===== src/rtl/fft_stage_ctrl.sv =====
// -----------------------------------------------------------------------------
// fft_stage_ctrl
// Control sequencer for an in-place radix-2 DIT FFT. It walks all N_LOG2
// stages and, for each butterfly, issues the data-RAM read pair (a, b) and the
// twiddle-ROM index. Between stages it drains the pipeline so the last
// write-back of a stage lands before the next stage reads the same RAM.
// It also generates the butterfly enable and the write-back strobe/addresses
// through plain shift registers that match the RAM and butterfly latencies.
//
// Ports:
//   clk        system clock
//   rst        asynchronous active-low reset
//   start      one-cycle request to run a full FFT (ignored unless idle)
//   busy       high from the first read cycle until the cycle before done
//   done       one-cycle completion pulse
//   stage      current stage 1..N_LOG2, 0 while idle or done
//   rd_en      data-RAM read strobe
//   rd_addr_a  read address of butterfly input a
//   rd_addr_b  read address of butterfly input b
//   tw_addr    twiddle-ROM index k of W_N^k
//   bf_en      butterfly enable (rd_en delayed RAM_RD_LAT)
//   wr_en      data-RAM write strobe (bf_en delayed BF_LAT)
//   wr_addr_a  write address for butterfly output a
//   wr_addr_b  write address for butterfly output b
// -----------------------------------------------------------------------------
module fft_stage_ctrl #(
   parameter int N_LOG2     = 8,
   parameter int RAM_RD_LAT = 1,
   parameter int BF_LAT     = 3
) (
   input  logic                         clk,
   input  logic                         rst,
   input  logic                         start,
   output logic                         busy,
   output logic                         done,
   output logic [$clog2(N_LOG2+1)-1:0]  stage,
   output logic                         rd_en,
   output logic [N_LOG2-1:0]            rd_addr_a,
   output logic [N_LOG2-1:0]            rd_addr_b,
   output logic [N_LOG2-2:0]            tw_addr,
   output logic                         bf_en,
   output logic                         wr_en,
   output logic [N_LOG2-1:0]            wr_addr_a,
   output logic [N_LOG2-1:0]            wr_addr_b
);

   localparam int SW        = $clog2(N_LOG2 + 1);
   localparam int TW_W      = N_LOG2 - 1;
   localparam int DRAIN_LEN = RAM_RD_LAT + BF_LAT + 1;
   localparam int DW        = $clog2(DRAIN_LEN);
   localparam int WB_LAT    = RAM_RD_LAT + BF_LAT;

   localparam logic [N_LOG2-1:0] ZERO_A     = {N_LOG2{1'b0}};
   localparam logic [N_LOG2-1:0] ONE_A      = N_LOG2'(1);
   localparam logic [N_LOG2-1:0] K_LAST     = N_LOG2'((1 << (N_LOG2 - 1)) - 1);
   localparam logic [SW-1:0]     ZERO_S     = {SW{1'b0}};
   localparam logic [SW-1:0]     ONE_S      = SW'(1);
   localparam logic [SW-1:0]     LAST_STAGE = SW'(N_LOG2);
   localparam logic [DW-1:0]     ZERO_D     = {DW{1'b0}};
   localparam logic [DW-1:0]     ONE_D      = DW'(1);
   localparam logic [DW-1:0]     D_LAST     = DW'(DRAIN_LEN - 1);
   localparam logic [TW_W-1:0]   ZERO_T     = {TW_W{1'b0}};

   typedef enum logic [1:0] {
      IDLE  = 2'd0,
      RUN   = 2'd1,
      DRAIN = 2'd2,
      DONE  = 2'd3
   } state_t;

   state_t            state_r, state_s;
   logic [N_LOG2-1:0] k_r, k_s;
   logic [SW-1:0]     stage_r, stage_s;
   logic [DW-1:0]     drain_r, drain_s;

   logic              rd_en_r, busy_r, done_r;
   logic [N_LOG2-1:0] rd_addr_a_r, rd_addr_b_r;
   logic [TW_W-1:0]   tw_addr_r;

   logic [RAM_RD_LAT-1:0] bf_pipe_r;
   logic [BF_LAT-1:0]     wr_pipe_r;
   logic [N_LOG2-1:0]     wa_pipe_r [WB_LAT];
   logic [N_LOG2-1:0]     wb_pipe_r [WB_LAT];

   // half - 1 for stage l, i.e. the mask selecting j = k mod half
   function automatic logic [N_LOG2-1:0] half_mask_f(input logic [SW-1:0] l);
      return (ONE_A << (l - ONE_S)) - ONE_A;
   endfunction

   // Address a: insert a zero bit at position l-1 of k (= 2*half*g + j)
   function automatic logic [N_LOG2-1:0] addr_a_f(input logic [N_LOG2-1:0] k,
                                                  input logic [SW-1:0]     l);
      return ((k >> (l - ONE_S)) << l) | (k & half_mask_f(l));
   endfunction

   // Twiddle index: j scaled to the full-length ROM, j << (N_LOG2 - l)
   function automatic logic [TW_W-1:0] tw_f(input logic [N_LOG2-1:0] k,
                                            input logic [SW-1:0]     l);
      logic [N_LOG2-1:0] sh;
      sh = (k & half_mask_f(l)) << (LAST_STAGE - l);
      return sh[TW_W-1:0];
   endfunction

   // FSM state, butterfly counter, stage and drain counter registers
   always_ff @(posedge clk or negedge rst) begin
      if (!rst) begin
         state_r <= IDLE;
         k_r     <= ZERO_A;
         stage_r <= ZERO_S;
         drain_r <= ZERO_D;
      end else begin
         state_r <= state_s;
         k_r     <= k_s;
         stage_r <= stage_s;
         drain_r <= drain_s;
      end
   end

   // Next-state logic for the stage walker
   always_comb begin
      state_s = state_r;
      k_s     = k_r;
      stage_s = stage_r;
      drain_s = drain_r;
      case (state_r)
         IDLE: begin
            if (start) begin
               state_s = RUN;
               k_s     = ZERO_A;
               stage_s = ONE_S;
            end else begin
               state_s = IDLE;
            end
         end
         RUN: begin
            if (k_r == K_LAST) begin
               state_s = DRAIN;
               drain_s = ZERO_D;
            end else begin
               k_s = k_r + ONE_A;
            end
         end
         DRAIN: begin
            if (drain_r == D_LAST) begin
               if (stage_r < LAST_STAGE) begin
                  state_s = RUN;
                  stage_s = stage_r + ONE_S;
                  k_s     = ZERO_A;
               end else begin
                  state_s = DONE;
                  stage_s = ZERO_S;
               end
            end else begin
               drain_s = drain_r + ONE_D;
            end
         end
         DONE: begin
            state_s = IDLE;
            stage_s = ZERO_S;
         end
         default: begin
            state_s = IDLE;
            k_s     = ZERO_A;
            stage_s = ZERO_S;
            drain_s = ZERO_D;
         end
      endcase
   end

   // Registered read strobe, addresses and status, decoded from the next state
   // so they are valid in the same cycle the FSM sits in RUN
   always_ff @(posedge clk or negedge rst) begin
      if (!rst) begin
         rd_en_r     <= 1'b0;
         busy_r      <= 1'b0;
         done_r      <= 1'b0;
         rd_addr_a_r <= ZERO_A;
         rd_addr_b_r <= ZERO_A;
         tw_addr_r   <= ZERO_T;
      end else begin
         rd_en_r <= (state_s == RUN);
         busy_r  <= (state_s == RUN) || (state_s == DRAIN);
         done_r  <= (state_s == DONE);
         if (state_s == RUN) begin
            rd_addr_a_r <= addr_a_f(k_s, stage_s);
            rd_addr_b_r <= addr_a_f(k_s, stage_s) | (ONE_A << (stage_s - ONE_S));
            tw_addr_r   <= tw_f(k_s, stage_s);
         end else begin
            rd_addr_a_r <= ZERO_A;
            rd_addr_b_r <= ZERO_A;
            tw_addr_r   <= ZERO_T;
         end
      end
   end

   // Latency-matching shift registers, independent of the FSM state
   always_ff @(posedge clk or negedge rst) begin
      if (!rst) begin
         bf_pipe_r <= {RAM_RD_LAT{1'b0}};
         wr_pipe_r <= {BF_LAT{1'b0}};
         for (int i = 0; i < WB_LAT; i++) begin
            wa_pipe_r[i] <= ZERO_A;
            wb_pipe_r[i] <= ZERO_A;
         end
      end else begin
         bf_pipe_r[0] <= rd_en_r;
         for (int i = 1; i < RAM_RD_LAT; i++) begin
            bf_pipe_r[i] <= bf_pipe_r[i-1];
         end
         wr_pipe_r[0] <= bf_pipe_r[RAM_RD_LAT-1];
         for (int i = 1; i < BF_LAT; i++) begin
            wr_pipe_r[i] <= wr_pipe_r[i-1];
         end
         wa_pipe_r[0] <= rd_addr_a_r;
         wb_pipe_r[0] <= rd_addr_b_r;
         for (int i = 1; i < WB_LAT; i++) begin
            wa_pipe_r[i] <= wa_pipe_r[i-1];
            wb_pipe_r[i] <= wb_pipe_r[i-1];
         end
      end
   end

   assign busy      = busy_r;
   assign done      = done_r;
   assign stage     = stage_r;
   assign rd_en     = rd_en_r;
   assign rd_addr_a = rd_addr_a_r;
   assign rd_addr_b = rd_addr_b_r;
   assign tw_addr   = tw_addr_r;
   assign bf_en     = bf_pipe_r[RAM_RD_LAT-1];
   assign wr_en     = wr_pipe_r[BF_LAT-1];
   assign wr_addr_a = wa_pipe_r[WB_LAT-1];
   assign wr_addr_b = wb_pipe_r[WB_LAT-1];

endmodule


===== config.mk =====
export PLATFORM = ihp-sg13g2
export DESIGN_NAME = fft_stage_ctrl
export DESIGN_NICKNAME = d
export VERILOG_FILES = /design/src/rtl/fft_stage_ctrl.sv
export SDC_FILE = /design/constraint.sdc
export NUM_CORES = 1
export LEC_CHECK = 0
export ABC_AREA = 0
export BUFFER_PORTS_ARGS = -buffer_cell sg13g2_buf_2
export CAP_MARGIN = 5
export CORE_MARGIN = 22
export CORE_UTILIZATION = 35
export DETAILED_ROUTE_END_ITERATION = 6
export PLACE_DENSITY = 0.61
export SLEW_MARGIN = 20
export SYNTH_ARGS = -nofsm -noshare
export SYNTH_HDL_FRONTEND = slang
export SYNTH_SLANG_ARGS = --single-unit

===== constraint.sdc =====
create_clock -name clk -period 3.35 [get_ports clk]
set_input_delay 0.335 -clock clk [delete_from_list [all_inputs] [get_ports clk]]
set_output_delay 0.335 -clock clk [all_outputs]
set_load 0.02 [all_outputs]

==> reports/results.ini, run 1 <==
[run_status]
status=finished, violations left
violations=fanout limit

[critical_path]
critPathMaxStageDelay_ns=0.40
cp.arrival_ns=2.53
crit_top_cell=a221oi_1
crit_buf_inv=2
crit_family=compound AO/OA/AOI/OAI gates
worstSetupStartpointType=register
path_cells=nor2_1, a22oi_1, a221oi_1, buf_1, mux2_1, a221oi_1, buf_1, nand2_1, a221oi_1, or2_1, a221oi_1
crit_fanout=7
crit_slowest_cell=a221oi_1
path_class=register to register
crit_path_end_kind=register
crit_required_ns=3.52

[synthesis]
syn_nets=448
yosys.cell_types.count=35
synth_seq_cells=111
synth.cell_area_sq_um=8500
syn_inst=445
avgSynthCellArea_sq_um=19.1
synth_top_area_share_pct=64.0
yosysSeqAreaShare_pct=64.0
netlist_top_cells_area=dfrbpq_1, o21ai_1, nor2_1
synth_area_leader_cell=dfrbpq_1
yosysWarnings=1

[floorplan]
taps=0
fp.dieW_um=200
die_h_um=200
start_util_pct=35.3
core_sq_um=24100
io_pins=51
rows=41
dieArea_sq_um=39900

[sta]
fin_ws_ns=0.995
max-slew-margin-rel_pct=74.6
finClkSkew_ns=0.0148
fin_setup_tns_ns=0
worstMarginPinSlew_ns=0.638
final-hold-violation-count=0
max_freq_mhz=425
drv_fanout=1
setup_viol=0
finalMaxSlewViolations=0
fin_crit_sh_pct=70.3
rsz0062_at_grt=no
min_period_ns=2.36

[placed_design]
dp_cells=499
dp_hpwl_mm=11.7
port_buffers=50
place_ws_ns=1.02
gp_congestion=0.504

[global_routing]
grtUsageTotal_pct=5.31
grt_pass1_wl_mm=23.9
overflow=0
grt_max_degree=17
grt_antenna_before_repair=0
grt_pass1_vias=3503

[final_layout]
fin_cells=517
antenna_cells=0
nets=521
drive_above_1_share_pct=14.5
syn2layout_area_growth_pct=14.1

[route]
drt-wirelength-per-cell_um=29.6
vias_per_cell=6.85
antenna_left=0
drc=0
num_vias=3544
finalWirelength_mm=15.3
drt-pass1-iter-count=4
drt_iter0_drc=236

[run]
max-cap-violations=0

[pwr]
total_power_uw=2900
leakagePower_uw=0.956
vdd_ir_drop_max_mv=3.47
power_density_nw_per_um2=300

[worst_hold_path]
hold_class=register to register

[cts]
cts_setup_buffers=0
root_buffer=buf_8
clock-sinks=111
htreeDepth=4
cts_resized=0
cts_tree=built
cts_buffer_depth=2
ctsHoldBuffers=0
cts_buffers=17
clk_pin_slew_ns=0.03
clock_latency_ns=0.30

[stage by stage]
step	cell area (sq um)	utilization (%)	hold slack (ns)
2_1_floorplan	8500	-	0.184
3_3_place_gp	8940	37.1	0.184
3_5_place_dp	8940	37.1	0.184
4_1_cts	9700	40.2	0.174
5_1_grt	9700	40.2	0.185
6_report	9700	40.2	0.188
[worst reg2reg max path: cells and delay by family (launching register included)]
kind / cells / stage delay [ns]
DFF: 1 / 0.21
and+or+nand+nor: 3 / 0.36
AOI/OAI and AO/OA: 5 / 1.03
muxes: 1 / 0.19
buffers and inverters: 2 / 0.43
[final timing paths]
kind	start	endpoint	slack (ns)	cells after the start
max in group asynchronous	rst	wb_pipe_r[11]$_DFF_PN0_	2.26	5
hold reg to reg	wb_pipe_r[26]$_DFF_PN0_	wb_pipe_r[18]$_DFF_PN0_	0.19	0
min in group asynchronous	rst	wr_addr_b[0]$_DFF_PN0_	0.29	1
setup reg to reg	drain_r[0]$_DFFE_PN0P_	rd_addr_b[3]$_DFF_PN0_	0.99	11
hold / removal	wb_pipe_r[26]$_DFF_PN0_	wb_pipe_r[18]$_DFF_PN0_	0.19	0
setup / recovery	drain_r[0]$_DFFE_PN0P_	rd_addr_b[3]$_DFF_PN0_	0.99	11
[synthesized netlist by cell type]
cell type / number
nor2b_2: 1
nand3_1: 16
nor3_2: 1
nor3_1: 18
a22oi_1: 10
inv_1: 21
and4_1: 1
a21o_1: 7
o21ai_1: 34
buf_1: 30
or4_1: 2
nand4_1: 6
inv_2: 1
nand2_1: 36
and3_1: 2
or3_1: 3
mux2_1: 3
dfrbpq_1: 111
xnor2_1: 4
nor2b_1: 3
nor2_2: 1
nand2b_1: 8
buf_8: 1
or2_1: 6
nor2_1: 40
nor4_1: 11
nand2b_2: 1
a221oi_1: 16
and2_1: 12
buf_2: 5
nand3b_1: 1
a21o_2: 1
a21oi_1: 29
buf_4: 2
nand2_2: 1
[layout by cell type (no fill, tap or decap), types with 2 or more instances in the layout]
| master | instances |
|---|---|
| dfrbpq_1 | 111 |
| buf_2 | 51 |
| buf_1 | 41 |
| nor2_1 | 40 |
| nand2_1 | 36 |
| o21ai_1 | 34 |
| a21oi_1 | 29 |
| inv_1 | 22 |
| nor3_1 | 18 |
| a221oi_1 | 16 |
| nand3_1 | 16 |
| buf_16 | 16 |
| and2_1 | 12 |
| nor4_1 | 11 |
| a22oi_1 | 10 |
| nand2b_1 | 8 |
| a21o_1 | 7 |
| or2_1 | 6 |
| nand4_1 | 6 |
| xnor2_1 | 4 |
| nor2b_1 | 3 |
| or3_1 | 3 |
| mux2_1 | 3 |
| or4_1 | 2 |
| and3_1 | 2 |
[flip-flops by register name (all words and copies together), names as in the netlist]
name       flops
tw_addr        7
wr_addr_b      8
done           1
stage          4
rd_addr_a      8
busy           1
rd_addr_b      8
state_r        2
wr_pipe_r      3
wb_pipe_r     24
wr_addr_a      8
rd_en          1
drain_r        3
k_r            8
wa_pipe_r     24
bf_en          1
[report_power, final]
group / total [uW] / internal [uW] / switching (uW)
clock: 1070 / 715 / 353
combinational: 58.4 / 17.6 / 40.7
sequential: 1780 / 1770 / 5.14
total: 2900 / 2500 / 399
[cell type report]
cell class	instances	area, sq um
clock buffers	17	749
flip-flops and latches	111	5440
inverters	22	122
multi-input cells	274	2620
repair buffers	92	760
fillers	1477	14400
clock inverters	1	5.44
[logic make-up after synthesis]
logic type,after synthesis,synth area share (%)
buffers and inverters,60,5.15
muxes,3,0.641
xor gates and xnor gates,4,0.683
DFF,111,64.0
AOI/OAI and AO/OA,97,12.0
and+or+nand+nor,170,17.6
[per-layer routing]
layer	track usage, %	wire length, um	vias to the layer above
Metal1	-	-	1766
Metal2	13.3	7790	1632
Metal3	8.39	6710	144
Metal4	0.147	776	2
Metal5	0	25	-
(Power assumes the default switching activity.)
==> inputs of run 2 (changes only) <==
- PLACE_DENSITY: 0.61 -> 0.64
- clock period: 3.35 -> 1.9 ns (I/O delays scaled with it)
==> reports/results.ini, run 2 (same netlist as run 1, synthesis figures left out) <==
[sta]
final-hold-violation-count=0
min_period_ns=1.80
worstMarginPinSlew_ns=0.397
max-slew-margin-rel_pct=84.1
finalMaxSlewViolations=0
drv_fanout=1
max_freq_mhz=556
finClkSkew_ns=0.0145
fin_crit_sh_pct=94.7
setup_viol=0

[pwr]
vdd_ir_drop_max_mv=6.40
leakagePower_uw=0.921
power_density_nw_per_um2=494

[cts]
ctsHoldBuffers=0
cts_buffers=17
clock-sinks=111
root_buffer=buf_8
htreeDepth=4
cts_tree=built
cts_buffer_depth=2
clk_pin_slew_ns=0.03
clock_latency_ns=0.30

[floorplan]
core_sq_um=24100
die_h_um=200
fp.dieW_um=200
start_util_pct=35.3
dieArea_sq_um=39900
taps=0
rows=41
io_pins=51

[final_layout]
final_core_util_pct=43.1
multi_input_area_sq_um=2700
fin_cells=591
syn2layout_area_growth_pct=22.1
antenna_cells=0
regArea_sq_um=5450
final_cell_mix=dfrbpq_1, buf_1, buf_2
drive_above_1_share_pct=19.6
reg.largest.list=wa_pipe_r x24, wb_pipe_r x24
nets=595
mostFrequentLayoutCell=dfrbpq_1
n_fill_cell=1449

[global_routing]
grt_pass1_wl_mm=25.2
grt_pass1_vias=3757
overflow=0
grt_max_degree=17
grt_antenna_before_repair=0
grtUsageTotal_pct=5.53

[critical_path]
critPathMaxStageDelay_ns=0.24
crit_slowest_cell=a221oi_1
crit_top_cell=a221oi_1
cp.arrival_ns=1.96
crit_required_ns=2.06
crit_fanout=7
path_cells=nor2b_2, nand4_1, buf_4, a22oi_1, nand2b_1, a21oi_1, a221oi_1, a221oi_1, or2_1, a221oi_1
crit_path_end_kind=register
regToRegSetupSlack_ns=0.10
r2r-start=state_r[1]$_DFF_PN0_
worstSetupStartpointType=register
reg2regPathDepth=10
crit_family=compound AO/OA/AOI/OAI gates
crit_buf_inv=1
path_class=register to register
timing.rr.end=rd_addr_b[3]$_DFF_PN0_

[run]
max-cap-violations=0

[placed_design]
gp_congestion=0.543
dp_cells=556
dp_hpwl_mm=12.3
port_buffers=50

[route]
drt_iter0_drc=265
drt-wirelength-per-cell_um=27.9
vias_per_cell=6.49
antenna_left=0
drt-pass1-iter-count=4
num_vias=3834
finalWirelength_mm=16.5
drc=0

[run_status]
status=finished, violations left
violations=fanout limit

[worst_hold_path]
hold_class=input port to async pin

## run 2: changes by cell type in the layout (fill, tap and decap cells not counted), sizes merged
| cell | delta |
|---|---|
| buf | +74 |
## run 2: timing repair
action                                  4_1_cts  5_1_grt
endpoints found under the setup margin        5       21
setup buffers                                 1       16
pin swaps                                     1       17
gates resized for setup                       3       30
## run 2: final cells by class
| class | instances | share of cell area, % |
|---|---|---|
| inverter | 22 | 1.21 |
| multi-input combinational | 274 | 26.0 |
| clock buffer | 17 | 7.22 |
| clock inverter | 1 | 0.0524 |
| timing repair buffer | 166 | 13.0 |
| sequential | 111 | 52.5 |
## run 2: per-layer routing
metal | up-vias | GRT usage, % | wire, um
Metal1 | 1920 | - | -
Metal2 | 1754 | 14.3 | 8500
Metal3 | 160 | 8.47 | 7020
Metal4 | 0 | 0.0338 | 945
Metal5 | - | 0 | 0
## run 2: where the power goes
part | total (uW) | internal, uW | switching [uW]
sequential | 3130 | 3120 | 9.03
clock | 1890 | 1260 | 625
combinational | 109 | 33.9 | 75.3
## run 2: per-stage QoR
step	total power [uW]	setup TNS, ns	area (sq um)	setup slack, ns	hold WS, ns
after floorplan	3200	0	8500	0.207	0.184
after global placement	3260	0	9380	0.0248	0.184
after detailed placement	3270	-0.0213	9380	-0.0213	0.184
after CTS	5180	0	10200	0.00117	0.151
after global routing	5260	-0.232	10400	-0.0741	0.142
final	5130	0	10400	0.101	0.146
## run 2: worst max path at each step
stage	startpoint	endpoint	slack, ns	depth (start not counted)
after floorplan	state_r[0]$_DFF_PN0_	rd_addr_b[3]$_DFF_PN0_	0.21	12
after global routing	drain_r[1]$_DFFE_PN0P_	rd_addr_b[6]$_DFF_PN0_	-0.07	11
final	state_r[1]$_DFF_PN0_	rd_addr_b[3]$_DFF_PN0_	0.10	10
after CTS	state_r[1]$_DFF_PN0_	rd_addr_b[6]$_DFF_PN0_	0.001	12
after detailed placement	state_r[1]$_DFF_PN0_	rd_addr_b[6]$_DFF_PN0_	-0.02	11
after global placement	state_r[0]$_DFF_PN0_	tw_addr[5]$_DFF_PN0_	0.02	9
==> inputs of run 3 (changes only) <==
- PLACE_DENSITY: 0.64 -> 0.61
- REMOVE_ABC_BUFFERS: unset -> 1
- clock period: 1.9 -> 2.3 ns (I/O delays scaled with it)
==> reports/results.ini, run 3 (same netlist as run 1, synthesis figures left out) <==
[sta]
finClkSkew_ns=0.0103
max-slew-margin-rel_pct=80.6
fin_crit_sh_pct=92.4
final-hold-violation-count=0
fin_ws_ns=0.176
max_freq_mhz=471
drv_fanout=1
finalMaxSlewViolations=0
worstMarginPinSlew_ns=0.487
setup_viol=0
fin_setup_tns_ns=0
min_period_ns=2.12
rsz0062_at_grt=no

[cts]
cts_setup_buffers=0
htreeDepth=4
ctsHoldBuffers=0
clock_latency_ns=0.29
cts_resized=0
cts_buffer_depth=2
root_buffer=buf_8
clk_pin_slew_ns=0.03
cts_buffers=17
cts_tree=built
clock-sinks=111

[floorplan]
core_sq_um=24100
rows=41
start_util_pct=35.3
taps=0
io_pins=51
fp.dieW_um=200
die_h_um=200
dieArea_sq_um=39900

[critical_path]
worstSetupStartpointType=register
crit_required_ns=2.46
r2r-start=drain_r[0]$_DFFE_PN0P_
regToRegSetupSlack_ns=0.18
timing.rr.end=rd_addr_a[3]$_DFF_PN0_
crit_path_end_kind=register
cp.arrival_ns=2.29
crit_fanout=7
path_class=register to register
reg2regPathDepth=11

[run_status]
status=finished, violations left
violations=fanout limit

[route]
finalWirelength_mm=15.4
metal4WireLength_um=972
drc=0
drt-metal2-wl_mm=7.34
drt_iter0_drc=195
num_vias=3600
drt-pass1-iter-count=5
dr_wl_metal3_mm=7.07
drt-wirelength-per-cell_um=28.9
antenna_left=0
vias_per_cell=6.75

[placed_design]
dp_cells=509
gp_congestion=0.502
dp_hpwl_mm=11.6
place_ws_ns=0.199
placed_area_sq_um=9010
port_buffers=50

[final_layout]
reg.largest.list=wa_pipe_r x24, wb_pipe_r x24
syn2layout_area_growth_pct=15.5
final_core_util_pct=40.7
nets=537
n_fill_cell=1467
mostFrequentLayoutCell=dfrbpq_1
fin_cells=533
final_cell_mix=dfrbpq_1, buf_1, buf_2
antenna_cells=0
drive_above_1_share_pct=14.3
final_cell_area_sq_um=9810

[global_routing]
grtUsageTotal_pct=5.27
grt_pass1_vias=3650
overflow=0
grt_antenna_before_repair=0
grt_pass1_wl_mm=24.0
grt_max_degree=17

[run]
max-cap-violations=0

[pwr]
vdd_ir_drop_max_mv=5.75
power_density_nw_per_um2=431
leakagePower_uw=0.953

[worst_hold_path]
hold_class=input port to async pin

## run 3: changes by cell type in the layout (fill, tap and decap cells not counted), moves of 2 or more
cell | before | now
buf_1 | 92 | 56
buf_2 | 72 | 52
nor4_1 | 6 | 11
nor4_2 | 5 | 0
dfrbpq_1 | 107 | 111
dfrbpq_2 | 4 | 0
buf_4 | 2 | 0
inv_1 | 20 | 22
inv_2 | 3 | 1
## run 3: through the flow
step / total power [uW] / hold slack (ns)
after floorplan: 2640 / 0.184
after global placement: 2690 / 0.184
after detailed placement: 2700 / 0.184
after CTS: 4270 / 0.103
after global routing: 4340 / 0.103
final: 4230 / 0.137
## run 3: how the worst max path moves through the flow
stage / startpoint / end / slack [ns]
3_3_place_gp: state_r[1]$_DFF_PN0_ / rd_addr_b[2]$_DFF_PN0_ / 0.27
5_1_grt: drain_r[0]$_DFFE_PN0P_ / rd_addr_a[3]$_DFF_PN0_ / 0.03
4_1_cts: state_r[1]$_DFF_PN0_ / rd_addr_b[2]$_DFF_PN0_ / 0.19
6_report: drain_r[0]$_DFFE_PN0P_ / rd_addr_a[3]$_DFF_PN0_ / 0.18
2_1_floorplan: state_r[1]$_DFF_PN0_ / rd_addr_b[3]$_DFF_PN0_ / -0.26
3_5_place_dp: state_r[1]$_DFF_PN0_ / rd_addr_b[2]$_DFF_PN0_ / 0.20
## run 3: metal layers
metal	part of all wire, %	global-route usage [%]
Metal4	6.3	0.192
Metal5	0	0
Metal3	46	8.63
Metal2	48	12.7
## run 3: power by group
part,switching (uW),internal (uW)
logic,59.6,26.0
clock network,518,1040
registers,6.92,2580
## run 3: area by class of cell
class | count | area, sq um | share of cell area [%]
clock buffer | 17 | 749 | 7.64
sequential | 111 | 5440 | 55.4
multi-input combinational | 274 | 2620 | 26.7
clock inverter | 1 | 5.44 | 0.0555
timing repair buffer | 108 | 878 | 8.95
inverter | 22 | 122 | 1.24
## run 3: critical path, stage by stage (launching register included)
cell      delay, ns
dfrbpq_1       0.21
nor2_1         0.10
buf_1          0.11
nand2_1        0.15
a22oi_1        0.24
and2_1         0.24
buf_1          0.19
mux2_1         0.22
a21o_1         0.13
a221oi_1       0.19
or3_1          0.15
a21oi_1        0.06
